### src/rtl/see_output_monitor.sv
// Campaign monitor for golden vs fault-injected outputs. Registers each result
// beat, compares it in a second stage and accumulates saturating mismatch statistics.

module see_sat_cnt #(
    parameter int CNT_W = 16
) (
    input  logic             clk,
    input  logic             rst,
    input  logic             clr,
    input  logic             inc,
    output logic [CNT_W-1:0] cnt
);
    always_ff @(posedge clk or posedge rst) begin
        if (rst)                    cnt <= '0;
        else if (clr)               cnt <= '0;
        else if (inc && cnt != '1)  cnt <= cnt + 1'b1;
    end
endmodule

module see_output_monitor #(
    parameter int OUT_W = 5,
    parameter int IDX_W = 9,
    parameter int CNT_W = 16
) (
    input  logic                   clk,
    input  logic                   rst,
    input  logic                   start,
    input  logic [IDX_W:0]         vec_count,
    input  logic                   in_valid,
    input  logic [IDX_W-1:0]       vec_idx,
    input  logic [OUT_W-1:0]       golden_o,
    input  logic [OUT_W-1:0]       faulty_o,
    output logic                   busy,
    output logic                   done,
    output logic [CNT_W-1:0]       err_cnt,
    output logic [OUT_W-1:0]       bit_err_flags,
    output logic [OUT_W*CNT_W-1:0] bit_err_cnt,
    output logic                   first_err_valid,
    output logic [IDX_W-1:0]       first_err_idx
);
    typedef enum logic [1:0] {IDLE, RUN, FLUSH, DONE} state_t;

    typedef struct packed {
        logic [IDX_W-1:0] idx;
        logic [OUT_W-1:0] golden;
        logic [OUT_W-1:0] faulty;
    } beat_t;

    state_t         state, state_n;
    logic [IDX_W:0] remaining;
    logic           clr, accept;
    beat_t          s1_beat;
    logic           s1_vld;
    logic [OUT_W-1:0] mis;
    logic           mis_any;

    always_ff @(posedge clk or posedge rst) begin
        if (rst) state <= IDLE;
        else     state <= state_n;
    end

    always_comb begin
        state_n = state;
        clr     = 1'b0;
        accept  = 1'b0;
        case (state)
            IDLE: if (start) begin
                clr     = 1'b1;
                state_n = (vec_count == '0) ? FLUSH : RUN;
            end
            RUN: if (in_valid) begin
                accept = 1'b1;
                if (remaining == 1) state_n = FLUSH;
            end
            FLUSH:   state_n = DONE;
            DONE:    state_n = IDLE;
            default: state_n = IDLE;
        endcase
    end

    assign busy = (state == RUN) || (state == FLUSH);
    assign done = (state == DONE);

    always_ff @(posedge clk or posedge rst) begin
        if (rst)         remaining <= '0;
        else if (clr)    remaining <= vec_count;
        else if (accept) remaining <= remaining - 1'b1;
    end

    // Stage 1: capture the accepted beat
    always_ff @(posedge clk or posedge rst) begin
        if (rst) begin
            s1_vld  <= 1'b0;
            s1_beat <= '0;
        end else if (clr) begin
            s1_vld  <= 1'b0;
            s1_beat <= '0;
        end else begin
            s1_vld <= accept;
            if (accept) s1_beat <= '{idx: vec_idx, golden: golden_o, faulty: faulty_o};
        end
    end

    // Stage 2: compare and accumulate; runs in any state so FLUSH drains the last beat
    assign mis     = s1_vld ? (s1_beat.golden ^ s1_beat.faulty) : '0;
    assign mis_any = |mis;

    always_ff @(posedge clk or posedge rst) begin
        if (rst) begin
            bit_err_flags   <= '0;
            first_err_valid <= 1'b0;
            first_err_idx   <= '0;
        end else if (clr) begin
            bit_err_flags   <= '0;
            first_err_valid <= 1'b0;
            first_err_idx   <= '0;
        end else begin
            bit_err_flags <= bit_err_flags | mis;
            if (mis_any && !first_err_valid) begin
                first_err_valid <= 1'b1;
                first_err_idx   <= s1_beat.idx;
            end
        end
    end

    see_sat_cnt #(.CNT_W(CNT_W)) u_err_cnt (
        .clk(clk), .rst(rst), .clr(clr), .inc(mis_any), .cnt(err_cnt)
    );

    for (genvar k = 0; k < OUT_W; k++) begin : g_lane
        see_sat_cnt #(.CNT_W(CNT_W)) u_bit_cnt (
            .clk(clk), .rst(rst), .clr(clr), .inc(mis[k]),
            .cnt(bit_err_cnt[k*CNT_W +: CNT_W])
        );
    end
endmodule

### config.mk
export PLATFORM = asap7
export DESIGN_NAME = see_output_monitor
export DESIGN_NICKNAME = d
export VERILOG_FILES = /design/src/rtl/see_output_monitor.sv
export SDC_FILE = /design/constraint.sdc
export NUM_CORES = 1
export LEC_CHECK = 0
export ABC_AREA = 1
export BUFFER_PORTS_ARGS = -buffer_cell BUFx2_ASAP7_75t_R
export CORE_MARGIN = 0.75
export CORE_UTILIZATION = 50
export CORNER = TC
export CTS_BUF_LIST = BUFx8_ASAP7_75t_R
export CTS_CLUSTER_SIZE = 16
export DETAILED_ROUTE_END_ITERATION = 10
export PLACE_DENSITY = 0.81
export SKIP_CTS_REPAIR_TIMING = 1
export SYNTH_ARGS = -nofsm -noshare
export SYNTH_HDL_FRONTEND = slang
export SYNTH_SLANG_ARGS = --single-unit
### constraint.sdc
# times in ps, capacitances in fF
create_clock -name clk -period 500 [get_ports clk]
set_input_delay 50 -clock clk [delete_from_list [all_inputs] [get_ports clk]]
set_output_delay 50 -clock clk [all_outputs]
set_load 2 [all_outputs]
### asap7_excerpts/config.mk
# Some lines of asap7/config.mk
# A value set with ?= is a default, which the design's own settings replace.
export DONT_USE_CELLS          = *x1p*_ASAP7* *xp*_ASAP7*
export DONT_USE_CELLS          += SDF* ICG*
export IO_PLACER_H             ?= M4
export IO_PLACER_V             ?= M5
export MIN_ROUTING_LAYER       ?= M2
export MIN_CLK_ROUTING_LAYER   ?= M4
export MAX_ROUTING_LAYER       ?= M7
### asap7_excerpts/tech.lef
# Some lines of asap7/lef/asap7_tech_1x_201209.lef
LAYER M1
  TYPE ROUTING ;
  DIRECTION VERTICAL ;
  PITCH 0.036 ;
  WIDTH 0.018 ;
END M1
LAYER M2
  TYPE ROUTING ;
  DIRECTION HORIZONTAL ;
  WIDTH 0.018 ;
  PITCH 0.045 0.036 ;
END M2
LAYER M3
  TYPE ROUTING ;
  DIRECTION VERTICAL ;
  PITCH 0.036 ;
  WIDTH 0.018 ;
END M3
LAYER M4
  TYPE ROUTING ;
  DIRECTION HORIZONTAL ;
  PITCH 0.048 ;
  WIDTH 0.024 ;
END M4
LAYER M5
  TYPE ROUTING ;
  DIRECTION VERTICAL ;
  PITCH 0.048 ;
  WIDTH 0.024 ;
END M5
LAYER M6
  TYPE ROUTING ;
  DIRECTION HORIZONTAL ;
  PITCH 0.064 ;
  WIDTH 0.032 ;
END M6
LAYER M7
  TYPE ROUTING ;
  DIRECTION VERTICAL ;
  PITCH 0.064 ;
  WIDTH 0.032 ;
  TYPE ROUTING ;
  DIRECTION VERTICAL ;
END M7
# Some lines of asap7/lef/asap7sc7p5t_28_R_1x_220121a.lef
SITE asap7sc7p5t
  CLASS CORE ;
  SIZE 0.054 BY 0.270 ;
END asap7sc7p5t
### asap7_excerpts/setRC.tcl
# Some lines of asap7/setRC.tcl
# Resistance in kohm and capacitance in fF, per um of wire. Final timing uses extracted values instead.
set_layer_rc -layer M2 -resistance 4.62311E-02 -capacitance 1.84542E-01
set_layer_rc -layer M3 -resistance 3.63251E-02 -capacitance 1.53955E-01
set_layer_rc -layer M4 -resistance 2.03083E-02 -capacitance 1.89434E-01
set_layer_rc -layer M5 -resistance 1.93005E-02 -capacitance 1.71593E-01
set_layer_rc -layer M6 -resistance 1.18619E-02 -capacitance 1.76146E-01
set_layer_rc -layer M7 -resistance 1.25311E-02 -capacitance 1.47030E-01
set_wire_rc -signal -resistance 3.23151E-02 -capacitance 1.73323E-01
set_wire_rc -clock -resistance 5.13971E-02 -capacitance 1.44549E-01
### asap7_excerpts/cells.lib
/* An excerpt, not the whole library; the values are those that the flow read. It holds, for a
   selection of cell families, the type with the most instances after synthesis. Some cells of the
   worst setup path after layout are included. Some of that path's arcs have their delay table, in
   full. Where several tables fit an arc's edges, the slowest sets its delay; tables that set no
   delay on this path are left out. All files have the units and conditions of the first. Other
   cells, attributes and tables are omitted. */
/* asap7/lib/NLDM/asap7sc7p5t_AO_RVT_TT_nldm_211120.lib.gz */
library (asap7sc7p5t_AO_RVT_TT_nldm_211120) {
  delay_model : table_lookup;
  capacitive_load_unit (1,ff);
  leakage_power_unit : "1pW";
  time_unit : "1ps";
  voltage_unit : "1V";
  nom_temperature : 25;
  nom_voltage : 0.7;
  operating_conditions (PVT_0P7V_25C) {
    process : 1;
    temperature : 25;
    voltage : 0.7;
  }
  lu_table_template (delay_template_7x7_x1) {
    variable_1 : input_net_transition;
    variable_2 : total_output_net_capacitance;
  }
  cell (AO22x1_ASAP7_75t_R) {
    area : 0.13122;
    pin (Y) {
      direction : output;
      function : "(A1 * A2) + (B1 * B2)";
      timing () {
        related_pin : "B1";
        timing_sense : positive_unate;
        timing_type : combinational;
        when : "(!A1 * A2 * B2)";
        cell_fall (delay_template_7x7_x1) {
          index_1 ("5, 10, 20, 40, 80, 160, 320");
          index_2 ("0.72, 1.44, 2.88, 5.76, 11.52, 23.04, 46.08");
          values ( \
            "24.7831, 28.0948, 33.6688, 43.6083, 62.5568, 100.002, 174.693", \
            "26.1323, 29.4411, 35.0247, 44.967, 63.92, 101.367, 176.058", \
            "29.4518, 32.7635, 38.3066, 48.2587, 67.2182, 104.662, 179.353", \
            "35.6188, 38.9376, 44.5293, 54.5257, 73.4586, 110.916, 185.612", \
            "45.0064, 48.4855, 54.3224, 64.4016, 83.5159, 120.996, 195.677", \
            "57.9594, 61.7318, 67.4731, 77.948, 97.0213, 134.672, 209.447", \
            "75.7408, 79.9877, 86.4638, 96.9682, 116.066, 153.522, 228.476" \
          );
        }
      }
    }
    pin (A1) {
      direction : input;
      capacitance : 0.373286;
    }
    pin (A2) {
      direction : input;
      capacitance : 0.408576;
    }
    pin (B1) {
      direction : input;
      capacitance : 0.396932;
    }
    pin (B2) {
      direction : input;
      capacitance : 0.423442;
    }
  }
}
/* asap7/lib/NLDM/asap7sc7p5t_INVBUF_RVT_TT_nldm_220122.lib.gz */
library (asap7sc7p5t_INVBUF_RVT_TT_nldm_211120) {
  lu_table_template (delay_template_7x7_x1) {
    variable_1 : input_net_transition;
    variable_2 : total_output_net_capacitance;
  }
  cell (BUFx3_ASAP7_75t_R) {
    area : 0.08748;
    pin (Y) {
      direction : output;
      function : "A";
      timing () {
        related_pin : "A";
        timing_sense : positive_unate;
        timing_type : combinational;
        cell_rise (delay_template_7x7_x1) {
          index_1 ("5, 10, 20, 40, 80, 160, 320");
          index_2 ("1.44, 2.88, 5.76, 11.52, 23.04, 46.08, 92.16");
          values ( \
            "15.3359, 17.743, 21.9643, 29.8402, 45.2127, 75.7325, 136.685", \
            "17.108, 19.5031, 23.7218, 31.6066, 46.9681, 77.5072, 138.462", \
            "20.3993, 22.7706, 26.961, 34.7612, 50.1283, 80.6707, 141.619", \
            "25.6271, 28.069, 32.3295, 40.228, 55.5787, 85.9752, 146.954", \
            "32.6833, 35.2581, 39.5581, 47.4627, 62.842, 93.3083, 154.336", \
            "41.9449, 44.8229, 49.3642, 57.2867, 72.6131, 103.187, 164.469", \
            "53.6869, 56.99, 62.0785, 70.2437, 85.4655, 115.86, 176.886" \
          );
        }
      }
    }
    pin (A) {
      direction : input;
      capacitance : 0.62959;
    }
  }
  cell (INVx1_ASAP7_75t_R) {
    area : 0.04374;
    leakage_power () {
      value : 51.1588;
    }
    pin (Y) {
      direction : output;
      function : "!A";
    }
    pin (A) {
      direction : input;
      capacitance : 0.619928;
    }
  }
}
/* asap7/lib/NLDM/asap7sc7p5t_SEQ_RVT_TT_nldm_220123.lib */
library (asap7sc7p5t_SEQ_RVT_TT_nldm_220123) {
  cell (DFFASRHQNx1_ASAP7_75t_R) {
    area : 0.37908;
    leakage_power () {
      value : 288.555;
    }
    pin (QN) {
      direction : output;
      function : "IQN";
    }
    pin (CLK) {
      direction : input;
      capacitance : 0.462899;
    }
    pin (D) {
      direction : input;
      capacitance : 0.561679;
    }
    pin (RESETN) {
      direction : input;
      capacitance : 0.73979;
    }
    pin (SETN) {
      direction : input;
      capacitance : 1.07945;
    }
    ff (IQN,IQNN) {
      clear : "!SETN";
      clocked_on : "CLK";
      next_state : "!D";
      preset : "!RESETN";
    }
  }
}
/* asap7/lib/NLDM/asap7sc7p5t_SIMPLE_RVT_TT_nldm_211120.lib.gz */
library (asap7sc7p5t_SIMPLE_RVT_TT_nldm_211120) {
  lu_table_template (delay_template_7x7_x1) {
    variable_1 : input_net_transition;
    variable_2 : total_output_net_capacitance;
  }
  cell (AND3x1_ASAP7_75t_R) {
    area : 0.08748;
    pin (Y) {
      direction : output;
      function : "(A * B * C)";
      timing () {
        related_pin : "B";
        timing_sense : positive_unate;
        timing_type : combinational;
        cell_rise (delay_template_7x7_x1) {
          index_1 ("5, 10, 20, 40, 80, 160, 320");
          index_2 ("0.72, 1.44, 2.88, 5.76, 11.52, 23.04, 46.08");
          values ( \
            "22.9573, 26.7061, 33.1734, 44.982, 67.8443, 113.285, 204.001", \
            "24.1001, 27.8392, 34.2918, 46.1185, 68.9829, 114.424, 205.138", \
            "26.3619, 30.0796, 36.5231, 48.3377, 71.2109, 116.645, 207.375", \
            "30.2558, 34.1009, 40.6426, 52.5282, 75.4107, 120.863, 211.598", \
            "36.0929, 39.9638, 46.6283, 58.6928, 81.8073, 127.282, 218.033", \
            "44.0733, 48.1499, 54.9234, 67.0659, 90.2441, 136.11, 226.82", \
            "55.2132, 59.7234, 66.812, 79.244, 102.313, 148.075, 239.221" \
          );
        }
      }
    }
    pin (A) {
      direction : input;
      capacitance : 0.589755;
    }
    pin (B) {
      direction : input;
      capacitance : 0.553015;
    }
    pin (C) {
      direction : input;
      capacitance : 0.55229;
    }
  }
  cell (NOR2x1_ASAP7_75t_R) {
    area : 0.08748;
    leakage_power () {
      value : 82.0628;
    }
    pin (Y) {
      direction : output;
      function : "(!A * !B)";
    }
    pin (A) {
      direction : input;
      capacitance : 1.00136;
    }
    pin (B) {
      direction : input;
      capacitance : 1.01718;
    }
  }
}
Word-level counts from Yosys, hierarchy flattened

Cells that the tools add are included.

Flip-flop bits (word level): 143
Input port bits: 33
Logic and storage cells: 90

Add/sub/neg operators: 7
Equal/unequal tests: 13
Mux-type cells: 32
Bitwise logic cells: 2
Reductions and logical operators: 21

Operators with widths:

| operator                | number |
|---|---|
| $mux W16                | 12 |
| $add A16 B1 Y16 const B | 6 |
| $ne A16 B16 Y1 const B  | 6 |
| $mux W19                | 2 |
| $mux W10                | 2 |
| $mux W9                 | 2 |
| $reduce_bool A2 Y1      | 8 |
| $eq A10 B1 Y1 const B   | 1 |
| $logic_not A10 Y1       | 1 |
| $mux W5                 | 2 |
| $sub A10 B1 Y10 const B | 1 |
| $mux W2                 | 4 |
| $pmux W2 S4             | 1 |
| $logic_and A1 B1 Y1     | 7 |
| $mux W1                 | 7 |
| $ne A2 B2 Y1 const B    | 3 |
| $or A5 B5 Y5            | 1 |
| $reduce_or A5 Y1        | 1 |
| $xor A5 B5 Y5           | 1 |
| $eq A2 B2 Y1 const B    | 2 |
| $reduce_and A3 Y1       | 1 |
| $eq A2 B1 Y1 const B    | 1 |
| $logic_not A2 Y1        | 1 |
| $logic_not A1 Y1        | 1 |
| $logic_or A1 B1 Y1      | 1 |

Longest topological paths before layout

Depth in word-level cells: 6
Depth in mapped cells: 9
Depth with buffers taken out: 8

Cells and area by module

From an unflattened synthesis, not the netlist that was laid out.

Cell total of the unflattened synthesis: 1129
Area, all modules: 147.273 um2

By module, submodules not included:

| module             | times used | cells an instance | area each (um2) |
|---|---|---|---|
| see_sat_cnt        | 6          | 145               | 18.225 |
| see_output_monitor | 1          | 259               | 37.923 |

Worst setup path after synthesis

Ideal clock, no wire load.

Path kind: register -> register
Start point: register g_lane[0].u_bit_cnt.cnt[0]
End point: register g_lane[0].u_bit_cnt.cnt[10]
Library setup time: 26.3 ps
Arrival time: 251.1 ps
Data required time: 473.7 ps
Slack: 222.6 ps
Stages on the path, launching flop included: 9
Period minus slack after synthesis: 277.4 ps
Cell sequence: DFFASRHQNx1 NOR2x2 NAND2x2 NOR2x1 NAND2x1 OAI21x1 NAND2x1 INVx1 OAI21x1

Word-level cells in the longest chain between the ends: 3
Elaborated cells between the ends (all ways): 6
Those cells by class: 1 x add/sub; 1 x eq/ne; 2 x mux; 2 x reduce/logical

RTL lines:

| what                                                     | RTL line | source |
|---|---|---|
| from (decl)                                              | 11       | `output logic [CNT_W-1:0] cnt` |
| from (signal assigned)                                   | 16       | `else if (inc && cnt != '1) cnt <= cnt + 1'b1;` |
| $add A16 B1 Y16 / $ne A16 B16 Y1 (equally long branches) | 16       |  |
| $mux W16 / $logic_and A1 B1 Y1 (equally long branches)   | 16       |  |
| $mux W16 / $reduce_bool A2 Y1 (equally long branches)    | --       |  |

Parallel ways exist; a longest one is shown, timed or not. The select of a mux whose other input is x is not followed.
A chain may end at the register's enable or synchronous reset.

Worst setup path after layout

Start point: register state[0]
End point: register remaining[4]

Word-level cells in the longest chain between the ends: 3
Elaborated cells between the ends (all ways): 6
Those cells by class: 1 x eq/ne; 3 x mux; 2 x reduce/logical

RTL lines:

| what                                                            | RTL line | source |
|---|---|---|
| from (decl)                                                     | 49       | `state_t state, state_n;` |
| from (signal assigned)                                          | 59       | `else state <= state_n;` |
| $eq A2 B1 Y1 / $logic_not A2 Y1 (equally long branches)         | 66       | `case (state)` |
| $mux W1                                                         | 66       |  |
| $reduce_bool A2 Y1 (no line) / $mux W10 (equally long branches) | --       |  |
| to (signal assigned)                                            | 86       | `else if (clr) remaining <= vec_count;` |
| to (signal assigned)                                            | 87       | `else if (accept) remaining <= remaining - 1'b1;` |
| to (decl)                                                       | 50       | `logic [IDX_W:0] remaining;` |

Parallel ways exist; a longest one is shown, timed or not.

The excerpt's cells in the synthesized netlist

Cells by type:

| cell type                     | number | total area (um2) |
|---|---|---|
| INVx1                         | 167    | 7.305 |
| DFFASRHQNx1                   | 143    | 54.208 |
| NOR2x1                        | 128    | 11.197 |
| AND3x1                        | 16     | 1.400 |
| BUFx3                         | 9      | 0.787 |
| AO22x1                        | 3      | 0.394 |
| types not in the excerpt (29) | 531    | 58.889 |
| total                         | 997    | 134.180 |

Cell delays on the worst setup path of the routed design

With extracted wires. A load is pins plus wire; the timer also models wire resistance, so a delay can differ from the table's value at that load.

Path kind: register -> register
Clock arrival at the launching flip-flop: 62.3 ps

Arcs:

| cell type   | timing arc | edges        | input wire delay (ps) | slew at the input (ps) | fanout | load (fF) | cell delay (ps) |
|---|---|---|---|---|---|---|---|
| DFFASRHQNx1 | CLK to QN  | rise to rise | 0.0                   | 16.3                   | 6      | 5.56      | 81.8 |
| AND3x1      | B to Y     | rise to rise | 0.1                   | 63.1                   | 2      | 3.00      | 44.5 |
| BUFx3       | A to Y     | rise to rise | 0.1                   | 33.4                   | 47     | 50.65     | 83.7 |
| NOR2x1      | A to Y     | rise to fall | 8.2                   | 168.6                  | 2      | 1.33      | 39.6 |
| BUFx3       | A to Y     | fall to fall | 0.0                   | 41.6                   | 24     | 14.91     | 44.0 |
| AO22x1      | B1 to Y    | fall to fall | 0.9                   | 41.2                   | 1      | 0.64      | 35.5 |
| AO21x1      | B to Y     | fall to fall | 0.0                   | 13.2                   | 1      | 0.72      | 22.8 |

Arrival time: 423.6 ps
Data required time: 555.2 ps
Slack: 131.6 ps

==> impl_results.md <==
* Hold WC Path Type: primary input to flop
* Worst EP required at 555 ps
* Clk root buf: BUFx8
* Largest net degree at the start of global routing at 87
* Routed Antenna Nets at 0
* Initial drt markers at 189
* Relative slew slack at 0.234
* Crit end category: flop
* Synth warn at 1
* Fin Setup TNS at 0 ps
* Cell Area, Placed at 152 um2
* Most common cell after layout, fill and taps aside: INVx1
* Total GRT Usage at 0.0997
* Most frequent cells in the layout: INVx1, BUFx2, DFFASRHQNx1, TIEHIx1, NOR2x1
* Top cells by area, synth: DFFASRHQNx1, NOR2x1, NAND2x1, OAI21x1, NAND3x1
* GPL Wtd Cong at 0.535
* Leakage at 112 nW
* Final Skew at 5.69 ps
* Post-route cell area at 156 um2
* Die span in x at 17.9 um
* Post-layout net count at 1307
* Final setup vio count at 0
* Core area at 265 um2
* Vias per inst at 6.69
* Routed wire length on M4 at 217 um
* Max-Cap Viols at 0
* Final hold vios at 0
* H-tree depth at 4
* Die H at 17.9 um
* Synth area leader: DFFASRHQNx1
* Power Density at 8090 nW/um2
* Clock sinks at 143
* DR WL/cell at 1.80 um
* Yosys top cell area share at 0.404
* Reg2reg path depth at 6
* Worst IR drop on VDD at 3.81 mV
* Peak Freq at 2710 MHz
* Number of global-route vias before repair at 8900
* Cells after Synth at 997
* Routed M2 length at 949 um
* Count of cell types in the netlist at 35
* CTS tree: built
* I/O pins at 146
* Initial Utilization at 0.506
* RSZ-0062 raised after global routing: false
* Crit-path max FO at 47
* GRT overflow at 0
* Period utilisation layout at 0.737
* Detail Placement HPWL at 1.90 mm
* Worst slew pin tran at 245 ps
* Max-slew violation count at 0
* Drt drc at 0
* WL final at 2.54 mm
* Area Overhead vs Synth at 16.5%
* I/O Buffers at 145
* Diode count at 0
* Syn avg cell area at 0.135 um2
* Clock transition at path regs at 19 ps
* Ratio of cells with drive above 1 in the final layout at 0.231
* Worst Hold Depth at 2
* Register bit total from synthesis at 143
* Seq/Total Area, Yosys at 0.404
* Die Footprint at 320 um2
* Min Tclk post-route at 368 ps
* Worst skew pair latency at 64 ps
* Mapped cell area at 134 um2
* First-pass GRT wire length at 4.26 mm
* Crit Path Category: flop to flop
* CTS Buf Count at 17
* Pre-antenna DRT Iters at 4
* Total number of vias at 9402
* Arrival @ worst endpoint at 424 ps
* Startpoint Class: flop
* Clock buffer depth at 2
* Core Rows at 60
* Run status: completed
* Routed wl M3 at 1.29 mm
-- synth_stat cells --
master,count
OAI21x1,81
BUFx3,9
TIEHIx1,1
AO32x1,21
AND4x1,4
AO22x1,3
OA21x2,22
INVx1,167
AO21x1,27
BUFx2,17
NAND3x1,50
BUFx4f,2
DFFASRHQNx1,143
AOI22x1,1
AND5x1,1
NAND2x1,124
NOR2x2,17
NOR2x1,128
AND3x1,16
OA31x2,1
OR2x2,3
OR4x1,4
AOI211x1,4
OA211x2,1
OR3x1,8
XOR2x2,10
NAND2x2,7
AND2x4,2
AOI21x1,55
NOR3x1,7
XNOR2x2,5
BUFx6f,7
AND2x2,37
NAND3x2,1
INVx2,11
-- state kept, by name, indices dropped and copies added, names as in the netlist --
signal                count
s1_vld                    1
remaining                10
g_lane.u_bit_cnt.cnt     80
u_err_cnt.cnt            16
first_err_valid           1
bit_err_flags             5
s1_beat                  19
state                     2
first_err_idx             9
-- layer usage --
layer | up-vias | part of all wire | GRT usage
M1 | 3566 | - | -
M2 | 5228 | 0.37 | 0.233
M3 | 492 | 0.51 | 0.204
M4 | 114 | 0.086 | 0.0272
M5 | 2 | 0.032 | 0.0249
M6 | 0 | 0 | 0
M7 | - | 0 | 0
-- cell families after synthesis --
logic type      share of synthesized area
buf+inv                            0.0837
xor+xnor                           0.0179
simple gates                        0.312
flops                               0.404
other cells                      0.000326
compound gates                      0.183
-- worst max-delay path: stages (launching register included) --
cell	delay [ps]
DFFASRHQNx1	82
AND3x1	45
BUFx3	84
NOR2x1	40
BUFx3	44
AO22x1	36
AO21x1	23
-- final cells by class --
type / instances / area, um2
clock buffer: 19 / 3.32
clock inverter: 12 / 0.875
fill: 1460 / 109
inverter: 178 / 8.02
multi-input combinational: 640 / 68.7
sequential: 143 / 54.2
tap: 120 / 3.50
tie: 143 / 6.25
timing repair buffer: 151 / 11.4
-- final timing paths --
| check | start | to | slack, ps |
|---|---|---|---|
| max | state[0] | remaining[4] | 132 |
| min | vec_idx[0] | s1_beat[10] | 8 |
| max reg2reg | state[0] | remaining[4] | 132 |
| min reg2reg | bit_err_flags[4] | bit_err_flags[4] | 59 |
| max in group asynchronous | rst | g_lane[0].u_bit_cnt.cnt[11] | 354 |
| min in group asynchronous | rst | g_lane[1].u_bit_cnt.cnt[9] | 15 |
-- metrics by stage --
stage	std cells	power [W]	hold WS, ps	setup WS [ps]	util
floorplan	1139	0.000932	56.2	63.1	-
global placement	1375	0.000996	58.9	139	0.574
detailed placement	1375	0.00100	59.3	134	0.574
CTS	1406	0.00127	7.54	130	0.590
global route	1406	0.00132	5.69	110	0.590
finish	1406	0.00126	8.27	132	0.590
-- report_power, final --
group / internal, W / leakage (nW) / switching (W)
clock: 0.000137 / 5.46 / 0.000131
combinational: 0.000197 / 85.2 / 0.000383
sequential: 0.000348 / 21.5 / 0.0000687
total: 0.000682 / 112 / 0.000582
Power figures use the tool's default switching activity.
